The PDK used here is ASAP7 with modified .lib files: the timing, capacitance and power values were changed, while the .lef, .gds and wire RC files are unchanged. All results below are for the modified .lib, and differ from what the original PDK gives.

[src/rtl/gpio_in.sv]
// rtl/gpio_in.sv - debounced GPIO input port with sticky edge flags, IRQ and registered read
module gpio_in #(
    parameter int WIDTH           = 4,
    parameter int DEBOUNCE_CYCLES = 16
) (
    input  logic             clk,
    input  logic             rst,
    input  logic [WIDTH-1:0] sw_in,
    input  logic             rd_en,
    input  logic             wr_en,
    input  logic [1:0]       addr,
    input  logic [WIDTH-1:0] wdata,
    output logic [31:0]      rdata,
    output logic             irq
);

    localparam int            CW      = $clog2(DEBOUNCE_CYCLES);
    localparam logic [CW-1:0] CNT_MAX = CW'(DEBOUNCE_CYCLES - 1);

    localparam logic [1:0] A_LEVEL  = 2'd0;
    localparam logic [1:0] A_RISE   = 2'd1;
    localparam logic [1:0] A_FALL   = 2'd2;
    localparam logic [1:0] A_IRQ_EN = 2'd3;

    logic [WIDTH-1:0] s1;
    logic [WIDTH-1:0] s2;
    logic [WIDTH-1:0] stable;
    logic [WIDTH-1:0] rise;
    logic [WIDTH-1:0] fall;
    logic [WIDTH-1:0] irq_en;
    logic [CW-1:0]    cnt [WIDTH];

    logic [WIDTH-1:0] accept;
    logic [WIDTH-1:0] rise_set;
    logic [WIDTH-1:0] fall_set;
    logic [WIDTH-1:0] rise_clr;
    logic [WIDTH-1:0] fall_clr;
    logic [31:0]      rd_val;

    // Two-flop synchroniser for the raw switch levels
    always_ff @(posedge clk or negedge rst) begin
        if (!rst) begin
            s1 <= '0;
            s2 <= '0;
        end else begin
            s1 <= sw_in;
            s2 <= s1;
        end
    end

    // A bit flips once it has disagreed with the stable level for DEBOUNCE_CYCLES edges
    always_comb begin
        accept = '0;
        for (int i = 0; i < WIDTH; i++) begin
            accept[i] = (s2[i] != stable[i]) && (cnt[i] == CNT_MAX);
        end
    end

    assign rise_set = accept & s2;
    assign fall_set = accept & ~s2;

    // Per-bit debounce counters and the accepted stable levels
    always_ff @(posedge clk or negedge rst) begin
        if (!rst) begin
            stable <= '0;
            for (int i = 0; i < WIDTH; i++) begin
                cnt[i] <= '0;
            end
        end else begin
            stable <= stable ^ accept;
            for (int i = 0; i < WIDTH; i++) begin
                if (s2[i] == stable[i] || accept[i]) begin
                    cnt[i] <= '0;
                end else begin
                    cnt[i] <= cnt[i] + 1'b1;
                end
            end
        end
    end

    // Write-one-to-clear masks for the sticky edge flags
    assign rise_clr = (wr_en && addr == A_RISE) ? wdata : '0;
    assign fall_clr = (wr_en && addr == A_FALL) ? wdata : '0;

    // Sticky edge flags (a new edge beats a clear in the same cycle) and interrupt enables
    always_ff @(posedge clk or negedge rst) begin
        if (!rst) begin
            rise   <= '0;
            fall   <= '0;
            irq_en <= '0;
        end else begin
            rise <= (rise & ~rise_clr) | rise_set;
            fall <= (fall & ~fall_clr) | fall_set;
            if (wr_en && addr == A_IRQ_EN) begin
                irq_en <= wdata;
            end
        end
    end

    // Register select for the read port, zero-extended to 32 bits
    always_comb begin
        rd_val = '0;
        case (addr)
            A_LEVEL:  rd_val[WIDTH-1:0] = stable;
            A_RISE:   rd_val[WIDTH-1:0] = rise;
            A_FALL:   rd_val[WIDTH-1:0] = fall;
            A_IRQ_EN: rd_val[WIDTH-1:0] = irq_en;
            default:  rd_val = '0;
        endcase
    end

    // Registered read data, held while no read is in progress
    always_ff @(posedge clk or negedge rst) begin
        if (!rst) begin
            rdata <= '0;
        end else if (rd_en) begin
            rdata <= rd_val;
        end
    end

    assign irq = |((rise | fall) & irq_en);

endmodule
[config.mk]
export PLATFORM = asap7
export DESIGN_NAME = gpio_in
export DESIGN_NICKNAME = d
export VERILOG_FILES = /design/src/rtl/gpio_in.sv
export SDC_FILE = /design/constraint.sdc
export NUM_CORES = 1
export LEC_CHECK = 0
export BUFFER_PORTS_ARGS = -buffer_cell BUFx2_ASAP7_75t_R
export CORE_MARGIN = 1
export CORE_UTILIZATION = 28
export CORNER = WC
export DETAILED_ROUTE_END_ITERATION = 8
export PLACE_DENSITY_LB_ADDON = 0.12
export SLEW_MARGIN = 15
export SYNTH_ARGS = -nofsm -noshare
export SYNTH_HDL_FRONTEND = slang
export SYNTH_SLANG_ARGS = --single-unit
export WC_NLDM_LIB_FILES = /design/modified/asap7sc7p5t_AO_RVT_SS_nldm_211120.lib /design/modified/asap7sc7p5t_INVBUF_RVT_SS_nldm_220122.lib /design/modified/asap7sc7p5t_OA_RVT_SS_nldm_211120.lib /design/modified/asap7sc7p5t_SIMPLE_RVT_SS_nldm_211120.lib /design/modified/asap7sc7p5t_SEQ_RVT_SS_nldm_220123.lib
[constraint.sdc]
# times in ps, capacitances in fF
create_clock -name clk -period 400 [get_ports clk]
set_input_delay 20 -clock clk [delete_from_list [all_inputs] [get_ports clk]]
set_output_delay 20 -clock clk [all_outputs]
set_load 3 [all_outputs]
[asap7_excerpts/config.mk]
# From asap7/config.mk (excerpt)
# The design's config.mk overrides what is set with ?=.
export DONT_USE_CELLS          = *x1p*_ASAP7* *xp*_ASAP7*
export DONT_USE_CELLS          += SDF* ICG*
export IO_PLACER_H             ?= M4
export IO_PLACER_V             ?= M5
export MIN_ROUTING_LAYER       ?= M2
export MIN_CLK_ROUTING_LAYER   ?= M4
export MAX_ROUTING_LAYER       ?= M7
[asap7_excerpts/tech.lef]
# From asap7/lef/asap7_tech_1x_201209.lef (excerpt)
LAYER M1
  TYPE ROUTING ;
  DIRECTION VERTICAL ;
  PITCH 0.036 ;
  WIDTH 0.018 ;
END M1
LAYER M2
  TYPE ROUTING ;
  DIRECTION HORIZONTAL ;
  WIDTH 0.018 ;
  PITCH 0.045 0.036 ;
END M2
LAYER M3
  TYPE ROUTING ;
  DIRECTION VERTICAL ;
  PITCH 0.036 ;
  WIDTH 0.018 ;
END M3
LAYER M4
  TYPE ROUTING ;
  DIRECTION HORIZONTAL ;
  PITCH 0.048 ;
  WIDTH 0.024 ;
END M4
LAYER M5
  TYPE ROUTING ;
  DIRECTION VERTICAL ;
  PITCH 0.048 ;
  WIDTH 0.024 ;
END M5
LAYER M6
  TYPE ROUTING ;
  DIRECTION HORIZONTAL ;
  PITCH 0.064 ;
  WIDTH 0.032 ;
END M6
LAYER M7
  TYPE ROUTING ;
  DIRECTION VERTICAL ;
  PITCH 0.064 ;
  WIDTH 0.032 ;
  TYPE ROUTING ;
  DIRECTION VERTICAL ;
END M7
# From asap7/lef/asap7sc7p5t_28_R_1x_220121a.lef (excerpt)
SITE asap7sc7p5t
  CLASS CORE ;
  SIZE 0.054 BY 0.270 ;
END asap7sc7p5t
[asap7_excerpts/setRC.tcl]
# From asap7/setRC.tcl (excerpt)
# kohm/um and fF/um, for estimates until the routed wires are extracted.
set_layer_rc -layer M2 -resistance 4.62311E-02 -capacitance 1.84542E-01
set_layer_rc -layer M3 -resistance 3.63251E-02 -capacitance 1.53955E-01
set_layer_rc -layer M4 -resistance 2.03083E-02 -capacitance 1.89434E-01
set_layer_rc -layer M5 -resistance 1.93005E-02 -capacitance 1.71593E-01
set_layer_rc -layer M6 -resistance 1.18619E-02 -capacitance 1.76146E-01
set_layer_rc -layer M7 -resistance 1.25311E-02 -capacitance 1.47030E-01
set_wire_rc -signal -resistance 3.23151E-02 -capacitance 1.73323E-01
set_wire_rc -clock -resistance 5.13971E-02 -capacitance 1.44549E-01
[asap7_excerpts/modified/cells.lib]
/* modified .lib (not the original values) */
/* An excerpt, not the whole library; the values are the modified ones that the flow read. Cells:
   for some kinds of gate, the type with the most instances after synthesis of the first run. It
   also covers part of the worst setup path after layout of the first run. Delay tables are given
   for some arcs of that path, cut to the rows and columns near its slews and loads. Of an arc's
   conditions, only those that set its delay on the path are kept. The other tables are samples, cut
   to their first index points. Units and nominal conditions, the same in each file, are given once.
   Everything else is left out. */
/* /design/modified/asap7sc7p5t_AO_RVT_SS_nldm_211120.lib (modified) */
library (asap7sc7p5t_AO_RVT_SS_nldm_211120) {
  delay_model : table_lookup;
  capacitive_load_unit (1,ff);
  leakage_power_unit : "1pW";
  time_unit : "1ps";
  voltage_unit : "1V";
  input_threshold_pct_fall : 50;
  input_threshold_pct_rise : 50;
  nom_voltage : 0.63;
  output_threshold_pct_fall : 50;
  output_threshold_pct_rise : 50;
  slew_lower_threshold_pct_fall : 10;
  slew_lower_threshold_pct_rise : 10;
  slew_upper_threshold_pct_fall : 90;
  slew_upper_threshold_pct_rise : 90;
  lu_table_template (delay_template_7x7_x1) {
    variable_1 : input_net_transition;
    variable_2 : total_output_net_capacitance;
  }
  cell (AO21x1_ASAP7_75t_R) {
    area : 0.08748;
    leakage_power () {
      value : 1451.97;
    }
    pin (Y) {
      direction : output;
      function : "(A1 * A2) + (B)";
      timing () {
        related_pin : "B";
        timing_sense : positive_unate;
        timing_type : combinational;
        when : "(!A1 * A2)";
        cell_rise (delay_template_7x7_x1) {
          index_1 ("20, 40, 80");
          index_2 ("0.72, 1.44");
          values ( \
            "22.7533, 27.2334", \
            "27.9159, 32.4596", \
            "35.1416, 39.7497" \
          );
        }
      }
    }
    pin (A1) {
      direction : input;
      capacitance : 0.421895;
    }
    pin (A2) {
      direction : input;
      capacitance : 0.433167;
    }
    pin (B) {
      direction : input;
      capacitance : 0.433896;
    }
  }
}
/* /design/modified/asap7sc7p5t_INVBUF_RVT_SS_nldm_220122.lib (modified) */
library (asap7sc7p5t_INVBUF_RVT_SS_nldm_211120) {
  lu_table_template (delay_template_7x7_x1) {
    variable_1 : input_net_transition;
    variable_2 : total_output_net_capacitance;
  }
  power_lut_template (power_template_7x7_x1) {
    variable_1 : input_transition_time;
    variable_2 : total_output_net_capacitance;
  }
  cell (BUFx2_ASAP7_75t_R) {
    area : 0.0729;
    leakage_power () {
      value : 942.95;
    }
    pin (Y) {
      direction : output;
      function : "A";
      timing () {
        related_pin : "A";
        timing_sense : positive_unate;
        timing_type : combinational;
        cell_fall (delay_template_7x7_x1) {
          index_1 ("5, 10");
          index_2 ("1.44, 2.88, 5.76");
          values ( \
            "29.6285, 34.6009, 43.0535", \
            "31.3962, 36.3526, 44.8172" \
          );
        }
      }
      internal_power () {
        related_pin : "A";
        rise_power (power_template_7x7_x1) {
          index_1 ("5, 10, 20");
          index_2 ("1.44, 2.88, 5.76");
          values ( \
            "0.175276, 0.183259, 0.189507", \
            "0.172852, 0.180568, 0.186883", \
            "0.167521, 0.17406, 0.180726" \
          );
        }
      }
    }
    pin (A) {
      direction : input;
      capacitance : 0.48624;
    }
  }
  cell (INVx1_ASAP7_75t_R) {
    area : 0.04374;
    leakage_power () {
      value : 707.158;
    }
    pin (Y) {
      direction : output;
      function : "!A";
      timing () {
        related_pin : "A";
        timing_sense : negative_unate;
        timing_type : combinational;
        cell_fall (delay_template_7x7_x1) {
          index_1 ("20, 40, 80");
          index_2 ("0.72, 1.44");
          values ( \
            "9.85776, 12.7748", \
            "13.2925, 17.4148", \
            "17.9262, 23.8686" \
          );
        }
      }
    }
    pin (A) {
      direction : input;
      capacitance : 0.480376;
    }
  }
}
/* /design/modified/asap7sc7p5t_OA_RVT_SS_nldm_211120.lib (modified) */
library (asap7sc7p5t_OA_RVT_SS_nldm_211120) {
  lu_table_template (delay_template_7x7_x1) {
    variable_1 : input_net_transition;
    variable_2 : total_output_net_capacitance;
  }
  cell (OAI21x1_ASAP7_75t_R) {
    area : 0.11664;
    leakage_power () {
      value : 1240.99;
    }
    pin (Y) {
      direction : output;
      function : "(!A1 * !A2) + (!B)";
      timing () {
        related_pin : "A1";
        timing_sense : negative_unate;
        timing_type : combinational;
        cell_rise (delay_template_7x7_x1) {
          index_1 ("5, 10");
          index_2 ("0.72, 1.44");
          values ( \
            "13.752, 18.0074", \
            "15.0358, 19.271" \
          );
        }
      }
    }
    pin (A1) {
      direction : input;
      capacitance : 0.843157;
    }
    pin (A2) {
      direction : input;
      capacitance : 0.716981;
    }
    pin (B) {
      direction : input;
      capacitance : 0.957399;
    }
  }
}
/* /design/modified/asap7sc7p5t_SIMPLE_RVT_SS_nldm_211120.lib (modified) */
library (asap7sc7p5t_SIMPLE_RVT_SS_nldm_211120) {
  lu_table_template (delay_template_7x7_x1) {
    variable_1 : input_net_transition;
    variable_2 : total_output_net_capacitance;
  }
  power_lut_template (power_template_7x7_x1) {
    variable_1 : input_transition_time;
    variable_2 : total_output_net_capacitance;
  }
  cell (AND3x1_ASAP7_75t_R) {
    area : 0.08748;
    leakage_power () {
      value : 1462.57;
    }
    pin (Y) {
      direction : output;
      function : "(A * B * C)";
    }
    pin (A) {
      direction : input;
      capacitance : 0.395041;
    }
    pin (B) {
      direction : input;
      capacitance : 0.368016;
    }
    pin (C) {
      direction : input;
      capacitance : 0.367447;
    }
  }
  cell (AND4x1_ASAP7_75t_R) {
    area : 0.10206;
    pin (Y) {
      direction : output;
      function : "(A * B * C * D)";
      timing () {
        related_pin : "C";
        timing_sense : positive_unate;
        timing_type : combinational;
        cell_rise (delay_template_7x7_x1) {
          index_1 ("5, 10, 20");
          index_2 ("0.72, 1.44");
          values ( \
            "52.9387, 61.0035", \
            "54.4026, 62.5065", \
            "56.9701, 65.0575" \
          );
        }
      }
    }
    pin (A) {
      direction : input;
      capacitance : 0.398204;
    }
    pin (B) {
      direction : input;
      capacitance : 0.367878;
    }
    pin (C) {
      direction : input;
      capacitance : 0.365262;
    }
    pin (D) {
      direction : input;
      capacitance : 0.379066;
    }
  }
  cell (NAND2x1_ASAP7_75t_R) {
    area : 0.08748;
    leakage_power () {
      value : 683.333;
    }
    pin (Y) {
      direction : output;
      function : "(!A) + (!B)";
      timing () {
        related_pin : "A";
        timing_sense : negative_unate;
        timing_type : combinational;
        cell_rise (delay_template_7x7_x1) {
          index_1 ("5, 10, 20");
          index_2 ("0.72, 1.44");
          values ( \
            "19.4741, 25.6491", \
            "21.6132, 27.8412", \
            "26.2156, 32.4058" \
          );
        }
      }
    }
    pin (A) {
      direction : input;
      capacitance : 0.684425;
    }
    pin (B) {
      direction : input;
      capacitance : 0.684089;
    }
  }
  cell (NOR2x1_ASAP7_75t_R) {
    area : 0.08748;
    leakage_power () {
      value : 892.67;
    }
    pin (Y) {
      direction : output;
      function : "(!A * !B)";
      timing () {
        related_pin : "A";
        timing_sense : negative_unate;
        timing_type : combinational;
        cell_rise (delay_template_7x7_x1) {
          index_1 ("5, 10, 20");
          index_2 ("0.72, 1.44, 2.88");
          values ( \
            "13.2475, 17.6651, 26.4038", \
            "14.798, 19.2483, 28.023", \
            "17.4821, 21.9657, 30.7938" \
          );
        }
      }
    }
    pin (A) {
      direction : input;
      capacitance : 0.902597;
    }
    pin (B) {
      direction : input;
      capacitance : 0.917428;
    }
  }
  cell (OR3x1_ASAP7_75t_R) {
    area : 0.08748;
    leakage_power () {
      value : 841.218;
    }
    pin (Y) {
      direction : output;
      function : "(A) + (B) + (C)";
      timing () {
        related_pin : "A";
        timing_sense : positive_unate;
        timing_type : combinational;
        cell_rise (delay_template_7x7_x1) {
          index_1 ("5, 10, 20");
          index_2 ("0.72, 1.44, 2.88");
          values ( \
            "19.6358, 24.6103, 34.1424", \
            "21.4159, 26.4148, 35.9918", \
            "24.9659, 29.9383, 39.4065" \
          );
        }
      }
    }
    pin (A) {
      direction : input;
      capacitance : 0.58213;
    }
    pin (B) {
      direction : input;
      capacitance : 0.541557;
    }
    pin (C) {
      direction : input;
      capacitance : 0.542109;
    }
  }
  cell (TIEHIx1_ASAP7_75t_R) {
    area : 0.04374;
    leakage_power () {
      value : 0.733538;
    }
    pin (H) {
      direction : output;
      function : "1";
    }
  }
  cell (XOR2x2_ASAP7_75t_R) {
    area : 0.16038;
    leakage_power () {
      value : 1974.92;
    }
    pin (Y) {
      direction : output;
      function : "(A * !B) + (!A * B)";
      timing () {
        related_pin : "A";
        timing_sense : positive_unate;
        timing_type : combinational;
        when : "!B";
        cell_rise (delay_template_7x7_x1) {
          index_1 ("5, 10");
          index_2 ("1.44, 2.88, 5.76");
          values ( \
            "34.0164, 40.3038, 51.137", \
            "35.5164, 41.7903, 52.6158" \
          );
        }
      }
      internal_power () {
        related_pin : "B";
        when : "!A";
        rise_power (power_template_7x7_x1) {
          index_1 ("5, 10");
          index_2 ("1.44, 2.88");
          values ( \
            "0.197237, 0.203269", \
            "0.196026, 0.201815" \
          );
        }
      }
    }
    pin (A) {
      direction : input;
      capacitance : 0.8642;
    }
    pin (B) {
      direction : input;
      capacitance : 0.919179;
    }
  }
}
/* /design/modified/asap7sc7p5t_SEQ_RVT_SS_nldm_220123.lib (modified) */
library (asap7sc7p5t_SEQ_RVT_SS_nldm_220123) {
  lu_table_template (delay_template_7x7) {
    variable_1 : input_net_transition;
    variable_2 : total_output_net_capacitance;
  }
  power_lut_template (passive_power_template_7x1) {
    variable_1 : input_transition_time;
  }
  cell (DFFASRHQNx1_ASAP7_75t_R) {
    area : 0.37908;
    leakage_power () {
      value : 2002.19;
    }
    pin (QN) {
      direction : output;
      function : "IQN";
      timing () {
        related_pin : "CLK";
        timing_sense : non_unate;
        timing_type : rising_edge;
        cell_rise (delay_template_7x7) {
          index_1 ("10, 20, 40");
          index_2 ("1.44, 2.88, 5.76");
          values ( \
            "109.31, 126.563, 155.124", \
            "114.08, 131.334, 159.896", \
            "122.94, 140.191, 168.763" \
          );
        }
      }
    }
    pin (CLK) {
      direction : input;
      capacitance : 0.338506;
      internal_power () {
        when : "(!D * !RESETN * !SETN * !QN)";
        rise_power (passive_power_template_7x1) {
          index_1 ("5, 10");
          values ( \
            "0.225004, 0.223338" \
          );
        }
      }
    }
    pin (D) {
      direction : input;
      capacitance : 0.411693;
    }
    pin (RESETN) {
      direction : input;
      capacitance : 0.54914;
    }
    pin (SETN) {
      direction : input;
      capacitance : 0.8006;
    }
    ff (IQN,IQNN) {
      clear : "!SETN";
      clocked_on : "CLK";
      next_state : "!D";
      preset : "!RESETN";
    }
  }
}
The following results are with the modified .lib, not the original.
**Yosys cells after proc, flatten, opt, wreduce, memory -nomap -nowiden**

Index checks and enable logic that the tools add are counted.

- ROM bits: 0
- RAM bits: 0
- Output and inout bits: 33
- Flip-flop bits (word level): 44
- Input bits: 14
- Logic and storage cells: 62
- Latch bits: 0
- Memories: 0

- Multipliers: 0
- Div/mod/pow operators: 0
- Bitwise gates (word level): 12
- Shift-type cells: 0
- Muxes and demuxes: 7
- $add $sub $neg: 4
- Reduce and logical (&&, ||, !) cells: 13
- $lt $le $gt $ge: 0
- Equality and inequality tests: 15

Operator list:

| kind | count |
|---|---|
| 4-bit 2-to-1 mux | 6 |
| 4-bit bitwise AND | 5 |
| 4-bit by 1-bit adder with 4-bit output, second input constant | 4 |
| 4-bit == test, second input constant | 4 |
| 4-bit case mux with 4 select lines | 1 |
| 4-bit inverter | 3 |
| 4-bit OR | 3 |
| 1-bit logical AND | 7 |
| 1-bit == test | 4 |
| 2-bit == test, second input constant | 2 |
| 1-bit logical OR | 4 |
| 1-bit != test | 4 |
| 4-bit OR reduction | 1 |
| 4-bit bitwise XOR | 1 |
| 2-bit by 1-bit == test with 1-bit output, second input constant | 1 |
| 2-bit logical NOT | 1 |

**Longest topological paths before layout**

Gate-level depths: netlist of the first run.

- Depth after elaboration: 6
- Mapped depth: 5
- Mapped depth without buffers: 4

**Worst setup path after synthesis of the first run**

Ideal clock, no wire load.

- Path type: register to register
- Start point: reg cnt[4] (netlist bit)
- End point: reg stable[2]
- Period minus slack after synthesis: 358.0 ps
- Library setup time: 42.2 ps
- Arrival time: 315.7 ps
- Stages on the path, launching flop included: 6
- Path slack: 42.0 ps
- Required time: 357.8 ps
- Buffers on the path: 1
- Cell sequence: DFFASRHQNx1 > OR3x1 > OR2x2 > NAND2x1 > OA21x2 > BUFx3

- Cells in the longest elaborated chain, start to end: 3

RTL lines:

| what | line | text |
|---|---|---|
| start, declared | 31 | `logic [CW-1:0] cnt [WIDTH];` |
| start signal, assigned by index | 75 | `cnt[i] <= cnt[i] + 1'b1;` |
| 4-bit == test | 55 | `accept[i] = (s2[i] != stable[i]) && (cnt[i] == CNT_MAX);` |
| 1-bit logical AND | 55 |  |
| 4-bit bitwise XOR | 70 | `stable <= stable ^ accept;` |
| end signal, assigned | 70 |  |
| end, declared | 27 | `logic [WIDTH-1:0] stable;` |

No other way between the ends.
A chain may end at the register's enable or synchronous reset.

**Final worst setup path of the first run**

- Start point: reg irq_en[0]
- End point: out irq

- Cells in the longest elaborated chain, start to end: 2

RTL lines:

| what | line | text |
|---|---|---|
| start, declared | 30 | `logic [WIDTH-1:0] irq_en;` |
| start signal, assigned | 95 | `irq_en <= wdata;` |
| 4-bit bitwise AND | 121 | `assign irq = \|((rise \| fall) & irq_en);` |
| 4-bit OR reduction | 121 |  |
| end, declared | 14 | `output logic irq` |

No other way between the ends.

**Cells and area after synthesis of the first run, for the excerpt's cell types**

Cells by type:

| cell type | count | area of all instances (um^2) |
|---|---|---|
| DFFASRHQNx1 | 44 | 16.680 |
| BUFx2 | 43 | 3.135 |
| INVx1 | 19 | 0.831 |
| AND3x1 | 14 | 1.225 |
| AO21x1 | 13 | 1.137 |
| NAND2x1 | 12 | 1.050 |
| OR3x1 | 11 | 0.962 |
| OAI21x1 | 10 | 1.166 |
| XOR2x2 | 8 | 1.283 |
| NOR2x1 | 4 | 0.350 |
| AND4x1 | 1 | 0.102 |
| TIEHIx1 | 1 | 0.044 |
| other types (11) | 44 | 4.622 |
| total | 224 | 32.586 |

**Cell delays on the worst setup path of the routed design of the first run**

Extracted parasitics: loads include the wires, and delays are computed at the effective capacitance, not at the whole load.

- Path type: register to output
- Launch clock arrival: 85.2 ps

Arcs:

| cell type | pins | transitions | wire delay to the input (ps) | input transition (ps) | fanout | load capacitance (fF) | arc delay (ps) |
|---|---|---|---|---|---|---|---|
| DFFASRHQNx1 | CLK -> QN | rise -> rise | 0.0 | 34.2 | 3 | 2.57 | 133.7 |
| AO21x1 | B -> Y | rise -> rise | 0.2 | 74.6 | 1 | 0.77 | 34.5 |
| AND4x1 | C -> Y | rise -> rise | 0.1 | 17.5 | 1 | 0.67 | 55.7 |
| INVx1 | A -> Y | rise -> fall | 0.0 | 27.0 | 1 | 0.50 | 10.0 |
| BUFx2 | A -> Y | fall -> fall | 0.0 | 9.2 | 1 | 3.27 | 37.1 |

- Arrival time: 356.9 ps
- Required time: 380.0 ps
- Path slack: 23.1 ps

The following results are with the modified .lib, not the original.
==> results of run 1 <==
-- final cells by class --
class / count / share of cell area, %
inverters: 19 / 2.12
tie cells: 72 / 8.05
well taps: 78 / 5.81
repair buffers: 54 / 10.4
clock buffers: 7 / 2.20
multi-input cells: 110 / 28.8
flip-flops and latches: 44 / 42.6
-- tightest hold or removal path: stages --
cell and delay [ps]:
BUFx2_ASAP7_75t_R 20, BUFx2_ASAP7_75t_R 24, BUFx2_ASAP7_75t_R 28, BUFx3_ASAP7_75t_R 54
-- kinds of logic after synthesis --
group / Yosys count / synth area share, %
simple gates: 66 / 18.5
buf+inv: 68 / 14.0
flops: 44 / 51.2
xor+xnor: 8 / 3.94
compound gates: 36 / 12.2
other cells: 2 / 0.268
-- cell usage after synthesis (all sizes together) --
cell / instances / area (sq um)
TIEHI: 1 / 0.0437
OA211: 4 / 0.467
AND3: 14 / 1.22
OA21: 4 / 0.408
NOR2: 4 / 0.350
DFFASRHQN: 44 / 16.7
AND2: 12 / 1.05
OAI21: 10 / 1.17
NAND2: 16 / 1.63
OR2: 8 / 0.700
BUF: 49 / 3.72
TIELO: 1 / 0.0437
AO21: 13 / 1.14
OAI22: 1 / 0.146
AND4: 1 / 0.102
AOI221: 1 / 0.204
INV: 19 / 0.831
OR3: 11 / 0.962
AO221: 3 / 0.437
XOR2: 8 / 1.28
-- metrics by stage --
step | hold WS [ps] | instances | util (%)
floorplan | -16.2 | 294 | -
global placement | 23.7 | 349 | 32.0
global route | 0.815 | 384 | 34.6
finish | -1.36 | 384 | 34.6
CTS | 0.562 | 383 | 34.5
detailed placement | 23.8 | 349 | 32.0
-- what timing repair did --
| action | CTS | global route |
|---|---|---|
| hold buffers | 27 | 1 |
| endpoints found under the hold margin | 43 | 3 |
| setup buffers | 0 | 0 |
| resized for setup | 0 | 0 |
-- power breakdown --
group | internal (mW) | switching (mW)
Clock | 0.0393 | 0.0266
Sequential | 0.0834 | 0.00485
Combinational | 0.0268 | 0.0197
Total | 0.150 | 0.0511
-- worst max path at each step --
stage,start,to,cells after the start
after floorplan,cnt[4],stable[2],5
after global placement,cnt[0],fall[3],4
after detailed placement,cnt[0],fall[3],4
after CTS,irq_en[0],irq,4
after global routing,irq_en[0],irq,4
final,irq_en[0],irq,4
-- sequential cells by signal, indices dropped and copies added, names as in the netlist --
name,count
s1,4
rise,4
cnt,16
fall,4
irq_en,4
s2,4
rdata,4
stable,4
-- layer usage --
metal / part of all wire [%] / track usage (%)
M2: 41 / 9.46
M3: 47 / 7.93
M4: 7.2 / 2.02
M5: 4.5 / 1.88
M6: 0 / 0
M7: 0 / 0
==> out/qor.tcl, run 1 <==
set qor(numClockSinks) 44
set qor(setup.worst_path.class) {reg -> out}
set qor(postRouteAntennaNets) 0
set qor(grt_overflow_total) 0
set qor(drc_errors) 0
set qor(multiInputGateArea_sq_um) 11.3
set qor(routabilityCongestion) 0.510
set qor(hold_ws_ps) -1.36
set qor(fin_tns_setup_ps) 0
set qor(grt_start_max_net_pins) 24
set qor(number_of_buffer_cells_added_on_primary_ports) 18
set qor(achievable-frequency_mhz) 2650
set qor(synth_cell_type_count) 23
set qor(finClkSkew_ps) 5.53
set qor(initial_drt_markers) 36
set qor(finish.net_count) 320
set qor(cp_max_fo) 3
set qor(postLayoutSetupSlackWorst_ps) 23.1
set qor(crit-reg2reg-capture) {fall[3]}
set qor(timing.rr.start) {cnt[0]}
set qor(setup.worst_path.end_class) {output port}
set qor(power.density_cell_area_nw_per_um2) 5140
set qor(first_global_vias) 1878
set qor(grt_pass1_wl_microns) 881
set qor(syn_avg_cell_area_sq_um) 0.145
set qor(final_common_cell) {BUFx2_ASAP7_75t_R}
set qor(antenna_cells_inserted) 0
set qor(max_slew.worst_pin.slew_ps) 141
set qor(timing.final.hold_violations) 6
set qor(final_layout_size_suffix_gt1_share_pct) 33.0
set qor(critPathMaxStageDelay_ps) 134
set qor(core.rowCount) 39
set qor(timing.critical_path.cells) {AO21x1 -> AND4x1 -> INVx1 -> BUFx2}
set qor(cts_root_buffer) {BUFx4_ASAP7_75t_R}
set qor(run_status) {finished with violations}
set qor(max_slew_vio_count) 0
set qor(finalPower_mw) 0.201
set qor(pin_count) 47
set qor(power.static_leakage_nw) 221
set qor(worst_min_delay_path_category) {in -> async}
set qor(tritoncts) {built}
set qor(worstPathBufferInverterCount) 2
set qor(starting_density_pct) 28.8
set qor(vias) 1933
set qor(minimum_setup_slack_among_reg_to_reg_paths_ps) 40
set qor(critical-path-top-delay-family) {flip-flops}
set qor(layout.cells.most_common_list) {46 x BUFx2_ASAP7_75t_R, 44 x DFFASRHQNx1_ASAP7_75t_R, 44 x TIEHIx1_ASAP7_75t_R, 28 x TIELOx1_ASAP7_75t_R, 19 x INVx1_ASAP7_75t_R}
set qor(netlist_area_sq_um) 32.6
set qor(detailedPlacementHpwl_microns) 390
set qor(m4WireLength_microns) 38
set qor(htreeDepth) 2
set qor(dpl_worst_slack_ps) 36.6
set qor(cap_viol_max_count) 0
set qor(finalInstanceArea_sq_um) 39.1
set qor(height_of_the_die_microns) 12.8
set qor(grt_usage_pct) 4.30
set qor(rsz0062_at_grt) {false}
set qor(die_width_microns) 12.8
set qor(routedWlPerCell_microns) 1.38
set qor(synth-seq-cells) 44
set qor(r2r.worst_path.cells) 4
set qor(timing.critical_path.from_type) {register}
set qor(synth.yosys.seq_area_share_pct) 51.2
set qor(drt-vias-per-instance) 5.03
set qor(violations) {hold timing}
set qor(wl_m2_microns) 218
set qor(synth_cells) 224
set qor(flow.area_growth_from_synthesis_pct) 20.0
set qor(cts_made_buffers) 5
set qor(worst_setup_hold_path_clk_slew_ps) 34
set qor(drt_first_pass_iters) 3
set qor(critical-path-slowest-cell) {DFFASRHQNx1_ASAP7_75t_R}
set qor(report.final.setup_viol) 0
set qor(clock_tree.buffer_depth) 2
set qor(arrival_time_of_the_worst_setup_path_ps) 357
set qor(vdd_drop_max_uv) 1460
set qor(routed-wl-m3_microns) 249
set qor(final_period_minus_worst_setup_slack_ps) 377
set qor(drt-total-wl_microns) 531
set qor(layout.filler_cells) 606
set qor(min_period_over_period_pct) 94.2
set qor(core_sq_um) 113
set qor(dpl-instance-area_sq_um) 36.2
set qor(synth.yosys.warnings) 1
set qor(register_area_sq_um) 16.7
set qor(worst_ep_required_time_ps) 380
set qor(floorplan.die_area_sq_um) 164
set qor(worst_skew_pair.late_latency_ps) 86
set qor(max_slew_margin_pct) 55.8
(Power assumes the default switching activity.)
==> run 2, diff against run 1 <==
--- a/config.mk
+++ b/config.mk
@@ -5,6 +5,7 @@
 export SDC_FILE = /design/constraint.sdc
 export NUM_CORES = 1
 export LEC_CHECK = 0
+export ABC_AREA = 1
 export BUFFER_PORTS_ARGS = -buffer_cell BUFx2_ASAP7_75t_R
 export CORE_MARGIN = 1
 export CORE_UTILIZATION = 28
The following results are with the modified .lib, not the original.
==> run 2 against run 1 <==
Compared with the run above:
- the run now ends clean
- register-to-register slack gained 58 ps
- worst hold slack gained 2.9 ps
- sequential cell count is the same
- cell count grew 13%
- largest power group unchanged
- critical endpoint unchanged
- clock skew shrank 0.74 ps
- design area grew 11%
- sequential power grew 1%
- critical path type unchanged
- area after synthesis grew 12%
- die area grew 10%
- global-route usage is essentially flat
- non-clock buffer count grew 3
- power shrank 1.9%
==> out/qor.tcl, run 2 <==
set qor(cp_max_fo) 3 ;# unchanged
set qor(final_common_cell) {BUFx2_ASAP7_75t_R} ;# unchanged
set qor(hold_ws_ps) 1.54 ;# was -1.36 ps
set qor(grt_pass1_wl_microns) 949 ;# was 881 microns
set qor(synth.cells.most_frequent) {44 x DFFASRHQNx1_ASAP7_75t_R, 41 x INVx1_ASAP7_75t_R, 38 x NOR2x1_ASAP7_75t_R} ;# was 44 x DFFASRHQNx1_ASAP7_75t_R, 43 x BUFx2_ASAP7_75t_R, 19 x INVx1_ASAP7_75t_R
set qor(core.rowCount) 41 ;# was 39
set qor(max_slew.worst_pin.slew_ps) 177 ;# was 141 ps
set qor(routabilityCongestion) 0.522 ;# was 0.510
set qor(min_period_over_period_pct) 92.8 ;# was 94.2%
set qor(post_synth_top_area_share_pct) 45.7 ;# was 51.2%
set qor(finalPower_mw) 0.197 ;# was 0.201 mW
set qor(floorplan.die_area_sq_um) 180 ;# was 164 sq um
set qor(worstPathBufferInverterCount) 1 ;# was 2
set qor(htreeDepth) 2 ;# unchanged
set qor(worst_setup_hold_path_clk_slew_ps) 36 ;# was 34 ps
set qor(die_width_microns) 13.4 ;# was 12.8 microns
set qor(number_of_buffer_cells_added_on_primary_ports) 18 ;# unchanged
set qor(synth_cells) 255 ;# was 224
set qor(synth_top_area_cell) {DFFASRHQNx1_ASAP7_75t_R} ;# unchanged
set qor(timing.critical_path.cells) {AOI21x1 -> NOR2x1 -> NAND2x1 -> BUFx3} ;# was AO21x1 -> AND4x1 -> INVx1 -> BUFx2
set qor(postRouteAntennaNets) 0 ;# unchanged
set qor(vias) 2095 ;# was 1933
set qor(critPathMaxStageDelay_ps) 143 ;# was 134 ps
set qor(synth-seq-cells) 44 ;# unchanged
set qor(drt_first_pass_iters) 3 ;# unchanged
set qor(place.detailed.instances) 391 ;# was 349
set qor(finClkSkew_ps) 4.79 ;# was 5.53 ps
set qor(initial_drt_markers) 18 ;# was 36
set qor(detailedPlacementHpwl_microns) 429 ;# was 390 microns
set qor(starting_density_pct) 29.0 ;# was 28.8%
set qor(final_layout_size_suffix_gt1_share_pct) 24.8 ;# was 33.0%
set qor(largest_register_ff_count) 16 ;# unchanged
set qor(layout.cells.most_common_list) {48 x BUFx2_ASAP7_75t_R, 44 x DFFASRHQNx1_ASAP7_75t_R, 44 x TIEHIx1_ASAP7_75t_R, 43 x INVx1_ASAP7_75t_R, 38 x NOR2x1_ASAP7_75t_R} ;# was 46 x BUFx2_ASAP7_75t_R, 44 x DFFASRHQNx1_ASAP7_75t_R, 44 x TIEHIx1_ASAP7_75t_R, 28 x TIELOx1_ASAP7_75t_R, 19 x INVx1_ASAP7_75t_R
set qor(grt_start_max_net_pins) 30 ;# was 24
set qor(finish.net_count) 364 ;# was 320
set qor(netlist_area_sq_um) 36.5 ;# was 32.6 sq um
set qor(synthArstFlopShare_pct) 100 ;# unchanged
set qor(cap_viol_max_count) 0 ;# unchanged
set qor(timing.final.hold_violations) 0 ;# was 6
set qor(rsz0062_at_grt) {false} ;# unchanged
set qor(power.density_cell_area_nw_per_um2) 4530 ;# was 5140 nW/um^2
set qor(run_status) {finished clean} ;# was finished with violations
set qor(worst_min_delay_path_category) {in -> async} ;# unchanged
set qor(finalInstanceArea_sq_um) 43.5 ;# was 39.1 sq um
set qor(critical-path-top-delay-family) {flip-flops} ;# unchanged
set qor(flow.area_growth_from_synthesis_pct) 19.2 ;# was 20.0%
set qor(pin_count) 47 ;# unchanged
set qor(vdd_drop_max_uv) 1360 ;# was 1460 uV
set qor(synth_ff_type) {DFFASRHQNx1_ASAP7_75t_R} ;# unchanged
set qor(cell_types_with_the_largest_area_share_after_synthesis) {DFFASRHQNx1_ASAP7_75t_R 46%, NOR2x1_ASAP7_75t_R 9.1%, NOR3x1_ASAP7_75t_R 7.0%, OAI21x1_ASAP7_75t_R 6.4%, BUFx2_ASAP7_75t_R 6.0%} ;# was DFFASRHQNx1_ASAP7_75t_R 51%, BUFx2_ASAP7_75t_R 9.6%, XOR2x2_ASAP7_75t_R 3.9%, AND3x1_ASAP7_75t_R 3.8%, OAI21x1_ASAP7_75t_R 3.6%
set qor(dpl-instance-area_sq_um) 40.2 ;# was 36.2 sq um
set qor(most_numerous_cell_in_the_yosys_netlist) {DFFASRHQNx1_ASAP7_75t_R} ;# unchanged
set qor(synth_cell_type_count) 24 ;# was 23
set qor(final_period_minus_worst_setup_slack_ps) 371 ;# was 377 ps
set qor(height_of_the_die_microns) 13.4 ;# was 12.8 microns
set qor(critical-path-slowest-cell) {DFFASRHQNx1_ASAP7_75t_R} ;# unchanged
set qor(finish.cell_count_without_fillers) 433 ;# was 384
set qor(power.static_leakage_nw) 239 ;# was 221 nW
set qor(timing.critical_path.from_type) {register} ;# unchanged
set qor(cts_root_buffer) {BUFx4_ASAP7_75t_R} ;# unchanged
set qor(numClockSinks) 44 ;# unchanged
set qor(setup.worst_path.class) {reg -> out} ;# unchanged
set qor(top_register) {cnt} ;# unchanged
set qor(syn_avg_cell_area_sq_um) 0.143 ;# was 0.145 sq um
set qor(routedWlPerCell_microns) 1.35 ;# was 1.38 microns
set qor(tritoncts) {built} ;# unchanged
set qor(grt_usage_pct) 4.26 ;# was 4.30%
set qor(achievable-frequency_mhz) 2690 ;# was 2650 MHz
set qor(grt_overflow_total) 0 ;# unchanged
set qor(fin_tns_setup_ps) 0 ;# unchanged
set qor(core_sq_um) 126 ;# was 113 sq um
set qor(worst_skew_pair.late_latency_ps) 86 ;# about the same
set qor(worst_ep_required_time_ps) 380 ;# about the same
set qor(arrival_time_of_the_worst_setup_path_ps) 351 ;# was 357 ps
set qor(cts_made_buffers) 5 ;# unchanged
set qor(max_slew_margin_pct) 44.7 ;# was 55.8%
set qor(drt-total-wl_microns) 585 ;# was 531 microns
set qor(drt-vias-per-instance) 4.84 ;# was 5.03
set qor(clock_tree.buffer_depth) 2 ;# unchanged
set qor(antenna_cells_inserted) 0 ;# unchanged
set qor(synth.yosys.warnings) 1 ;# unchanged
set qor(max_slew_vio_count) 0 ;# unchanged
set qor(report.final.setup_viol) 0 ;# unchanged
set qor(synth.yosys.seq_area_share_pct) 45.7 ;# was 51.2%
set qor(setup.worst_path.end_class) {output port} ;# unchanged
set qor(drc_errors) 0 ;# unchanged
set qor(first_global_vias) 1997 ;# was 1878
==> run 2: kinds of logic (layout without fill, tap and decap cells) <==
| logic type | count (synthesis) | after routing | synth area share, % |
|---|---|---|---|
| AO/OA/AOI/OAI | 44 | 44 | 13.2 |
| buffers and inverters | 82 | 108 | 15.2 |
| AND/OR/NAND/NOR | 75 | 75 | 21.9 |
| flip-flops | 44 | 44 | 45.7 |
| other | 2 | 72 | 0.240 |
| XOR/XNOR | 8 | 8 | 3.68 |
==> run 2: layout make-up <==
| class | count | area (sq um) |
|---|---|---|
| clock buffers | 6 | 0.685 |
| clock inverters | 2 | 0.0875 |
| fillers | 608 | 82.1 |
| inverters | 43 | 2.06 |
| multi-input cells | 127 | 14.1 |
| flip-flops and latches | 44 | 16.7 |
| well taps | 82 | 2.39 |
| tie cells | 72 | 3.15 |
| repair buffers | 57 | 4.29 |
==> run 2: worst paths after layout <==
path	slack [ps]	cells after the start	to	from
max	29	4	irq	rise[0]
min	2	4	cnt[2]	rst
max reg2reg	98	5	rise[0]	cnt[12]
min reg2reg	72	1	s2[0]	s1[0]
max in group asynchronous	316	4	cnt[10]	rst
min in group clk	4	4	fall[3]	wdata[3]
==> run 2: repair_timing <==
item                                   in CTS  in global routing
setup buffers                               0                  3
endpoints found under the hold margin      49                  1
setup endpoints to repair                   0                  1
hold buffers                               30                  1
gates resized for setup                     0                  1
==> run 2: where the power goes <==
part           internal, mW  total [mW]  switching, mW
clock network        0.0320      0.0591         0.0271
registers            0.0836      0.0893        0.00565
logic                0.0240      0.0486         0.0244
total                 0.140       0.197         0.0572
==> run 2: worst min-delay path: stages <==
cell and delay [ps]:
BUFx2_ASAP7_75t_R 20, BUFx2_ASAP7_75t_R 24, BUFx2_ASAP7_75t_R 32, BUFx3_ASAP7_75t_R 49
==> run 2: per-stage QoR <==
| step | setup WS [ps] | utilization, % |
|---|---|---|
| 2_1_floorplan | 71.0 | - |
| 3_3_place_gp | 95.8 | 32.0 |
| 3_5_place_dp | 93.0 | 32.0 |
| 4_1_cts | 12.9 | 34.4 |
| 5_1_grt | 4.41 | 34.6 |
| 6_report | 28.8 | 34.6 |
==> run 2: per-layer routing <==
| metal | vias up | GRT usage (%) | wire length, microns | share of wire, % |
|---|---|---|---|---|
| M1 | 857 | - | - | - |
| M2 | 1135 | 9.43 | 252 | 43 |
| M3 | 84 | 7.81 | 260 | 44 |
| M4 | 19 | 2.12 | 50 | 8.5 |
| M5 | 0 | 1.75 | 21 | 3.6 |
| M6 | 0 | 0 | 0 | 0 |
| M7 | - | 0 | 0 | 0 |
==> run 3, diff against run 2 <==
--- a/config.mk
+++ b/config.mk
@@ -7,7 +7,7 @@
 export LEC_CHECK = 0
 export ABC_AREA = 1
 export BUFFER_PORTS_ARGS = -buffer_cell BUFx2_ASAP7_75t_R
-export CORE_MARGIN = 1
+export CORE_MARGIN = 2
 export CORE_UTILIZATION = 28
 export CORNER = WC
 export DETAILED_ROUTE_END_ITERATION = 8
The following results are with the modified .lib, not the original.
==> run 3 against run 2 <==
Compared with the run above:
- setup slack lost 3.7 ps
- combinational power grew 2%
- routed wire length grew 8.9%
- non-clock buffer count grew 2
- largest power group unchanged
==> out/qor.tcl, run 3 (same netlist as run 2, synthesis figures left out) <==
set qor(power.share.sequential_pct) 45.1 ;# was 45.3%
set qor(whs_path_depth) 4
set qor(power.density_cell_area_nw_per_um2) 4530 ;# about the same
set qor(drt-vias-per-instance) 4.93 ;# was 4.84
set qor(switching_power_of_the_nets_mw) 0.0572 ;# about the same
set qor(multiInputGateArea_sq_um) 14.1 ;# unchanged
set qor(die_width_microns) 15.4 ;# was 13.4 microns
set qor(dpl-instance-area_sq_um) 40.2 ;# unchanged
set qor(rsz0062_at_grt) {false} ;# unchanged
set qor(top_register) {cnt} ;# unchanged
set qor(final_common_cell) {BUFx2_ASAP7_75t_R} ;# unchanged
set qor(clock_tree.buffer_depth) 2 ;# unchanged
set qor(timing.final.hold_violations) 0 ;# unchanged
set qor(htreeDepth) 2 ;# unchanged
set qor(achievable-frequency_mhz) 2670 ;# was 2690 MHz
set qor(initial_drt_markers) 30 ;# was 18
set qor(starting_density_pct) 29.0 ;# unchanged
set qor(ctsResizeCount) 0 ;# unchanged
set qor(run_status) {finished clean} ;# unchanged
set qor(critical-path-slowest-cell) {DFFASRHQNx1_ASAP7_75t_R} ;# unchanged
set qor(crit-reg2reg-capture) {rdata[1]} ;# was rise[0]
set qor(height_of_the_die_microns) 15.4 ;# was 13.4 microns
set qor(hold_ws_ps) 4.89 ;# was 1.54 ps
set qor(numClockSinks) 44 ;# unchanged
set qor(floorplan.die_area_sq_um) 237 ;# was 180 sq um
set qor(worst_skew_pair.late_latency_ps) 86 ;# about the same
set qor(grt_usage_pct) 3.39 ;# was 4.26%
set qor(dpl_worst_slack_ps) 91.6 ;# was 93.0 ps
set qor(cts_root_buffer) {BUFx4_ASAP7_75t_R} ;# unchanged
set qor(worst_min_delay_path_category) {in -> reg} ;# was in -> async
set qor(grt_start_max_net_pins) 45 ;# was 30
set qor(grt_pass1_wl_mm) 1.04 ;# was 949 microns
set qor(m4WireLength_microns) 45 ;# was 50 microns
set qor(postRouteAntennaNets) 0 ;# unchanged
set qor(finish.utilization_pct) 34.8 ;# was 34.6%
set qor(worst_setup_hold_path_clk_slew_ps) 35 ;# was 36 ps
set qor(routabilityCongestion) 0.512 ;# was 0.522
set qor(pin_count) 47 ;# unchanged
set qor(antenna_cells_inserted) 0 ;# unchanged
set qor(critPathMaxStageDelay_ps) 149 ;# was 143 ps
set qor(first_global_vias) 2033 ;# was 1997
set qor(detailedPlacementHpwl_microns) 473 ;# was 429 microns
set qor(layout.cells.most_common_list) {48 x BUFx2_ASAP7_75t_R, 44 x DFFASRHQNx1_ASAP7_75t_R, 44 x TIEHIx1_ASAP7_75t_R, 43 x INVx1_ASAP7_75t_R, 38 x NOR2x1_ASAP7_75t_R} ;# unchanged
set qor(share_of_power_burned_in_combinational_logic_pct) 25.2 ;# was 24.7%
set qor(max_slew_vio_count) 0 ;# unchanged
set qor(setup.worst_path.class) {reg -> out} ;# unchanged
set qor(postLayoutSetupSlackWorst_ps) 25.1 ;# was 28.8 ps
set qor(final_layout_size_suffix_gt1_share_pct) 25.2 ;# was 24.8%
set qor(core.rowCount) 41 ;# unchanged
set qor(topRoutingLayerUsed) {M5} ;# unchanged
set qor(internal-power_mw) 0.140 ;# about the same
set qor(finish.net_count) 366 ;# was 364
set qor(grt_overflow_total) 0 ;# unchanged
set qor(tritoncts) {built} ;# unchanged
set qor(place.detailed.instances) 391 ;# unchanged
set qor(routedWlPerCell_microns) 1.46 ;# was 1.35 microns
set qor(routed-wl-m3_microns) 285 ;# was 260 microns
set qor(minimum_setup_slack_among_reg_to_reg_paths_ps) 89 ;# was 98 ps
set qor(max_slew_margin_pct) 42.6 ;# was 44.7%
set qor(cp_max_fo) 3 ;# unchanged
set qor(drt_first_pass_iters) 2 ;# was 3
set qor(fin_tns_setup_ps) 0 ;# unchanged
set qor(worst_ep_required_time_ps) 380 ;# about the same
set qor(report.final.setup_viol) 0 ;# unchanged
set qor(wl_m2_microns) 280 ;# was 252 microns
set qor(cap_viol_max_count) 0 ;# unchanged
set qor(cts_made_buffers) 5 ;# unchanged
set qor(max_slew.worst_pin.slew_ps) 184 ;# was 177 ps
set qor(core_sq_um) 126 ;# unchanged
set qor(min_period_over_period_pct) 93.7 ;# was 92.8%
set qor(finClkSkew_ps) 5.03 ;# was 4.79 ps
set qor(whs_endpoint) {fall[3]}
set qor(drt-total-wl_microns) 637 ;# was 585 microns
set qor(timing.critical_path.from_type) {register} ;# unchanged
set qor(power.static_leakage_nw) 241 ;# was 239 nW
set qor(vdd_drop_max_uv) 1540 ;# was 1360 uV
set qor(largest_register_ff_count) 16 ;# unchanged
set qor(timing.critical_path.cells) {AOI21x1 -> NOR2x1 -> NAND2x1 -> BUFx2} ;# was AOI21x1 -> NOR2x1 -> NAND2x1 -> BUFx3
set qor(final_period_minus_worst_setup_slack_ps) 375 ;# was 371 ps
set qor(timing.rr.start) {stable[1]} ;# was cnt[12]
set qor(share_clk_of_total_power_pct) 29.8 ;# was 30.0%
set qor(flow.area_growth_from_synthesis_pct) 19.7 ;# was 19.2%
set qor(layout.filler_cells) 655 ;# was 608
set qor(vias) 2143 ;# was 2095
set qor(setup.worst_path.end_class) {output port} ;# unchanged
set qor(register_area_sq_um) 16.7 ;# unchanged
set qor(arrival_time_of_the_worst_setup_path_ps) 355 ;# was 351 ps
set qor(finish.cell_count_without_fillers) 435 ;# was 433
set qor(finalPower_mw) 0.198 ;# was 0.197 mW
set qor(r2r.worst_path.cells) 5 ;# unchanged
set qor(min_from) {wdata[3]}
set qor(power.share.switching_pct) 28.9 ;# was 29.0%
set qor(finalInstanceArea_sq_um) 43.7 ;# was 43.5 sq um
set qor(number_of_buffer_cells_added_on_primary_ports) 18 ;# unchanged
set qor(drc_errors) 0 ;# unchanged
## run 3: cell types whose count changed in the layout (fill, tap and decap cells not counted)
cell,change
BUFx3_ASAP7_75t_R,+2
## run 3: metal layers
layer | track usage [%] | vias to the layer above
M4 | 1.66 | 26
M3 | 6.07 | 85
M5 | 1.28 | 0
M2 | 7.72 | 1171
M1 | - | 861
M6 | 0 | 0
M7 | 0 | -
## run 3: cell type report
type,instances,share of cell area (%)
sequential,44,38.2
multi-input combinational,127,32.4
timing repair buffer,59,10.2
tie,72,7.21
tap,82,5.48
inverter,43,4.71
clock buffer,6,1.57
clock inverter,2,0.200
## run 3: worst max path at each step
stage | end | slack (ps) | start | cells past startpoint
after global routing | irq | 2 | irq_en[0] | 4
after CTS | irq | 14 | irq_en[1] | 4
after detailed placement | rise[1] | 92 | cnt[8] | 5
final | irq | 25 | fall[0] | 4
after global placement | rise[1] | 94 | cnt[8] | 5
after floorplan | cnt[11] | 71 | stable[1] | 4
## run 3: power groups by stage
| stage | logic, mW | registers (mW) | clock network (mW) |
|---|---|---|---|
| detailed placement | 0.0412 | 0.0917 | 0 |
| global placement | 0.0411 | 0.0917 | 0 |
| CTS | 0.0475 | 0.0896 | 0.0616 |
| global route | 0.0533 | 0.0897 | 0.0648 |
| floorplan | 0.0394 | 0.0909 | 0 |
| finish | 0.0498 | 0.0892 | 0.0589 |
## run 3: what timing repair did
| item | CTS | global route |
|---|---|---|
| hold buffers | 30 | 0 |
| endpoints found under the setup margin | 0 | 1 |
| setup buffers | 0 | 6 |
| hold endpoints to repair | 64 | 0 |
## run 3: worst max-delay path, delay by kind of cell, from the launching register on
kind,cells,cell delay [ps]
buffers and inverters,1,44
DFF,1,149
AOI/OAI and AO/OA,1,26
and+or+nand+nor,2,51
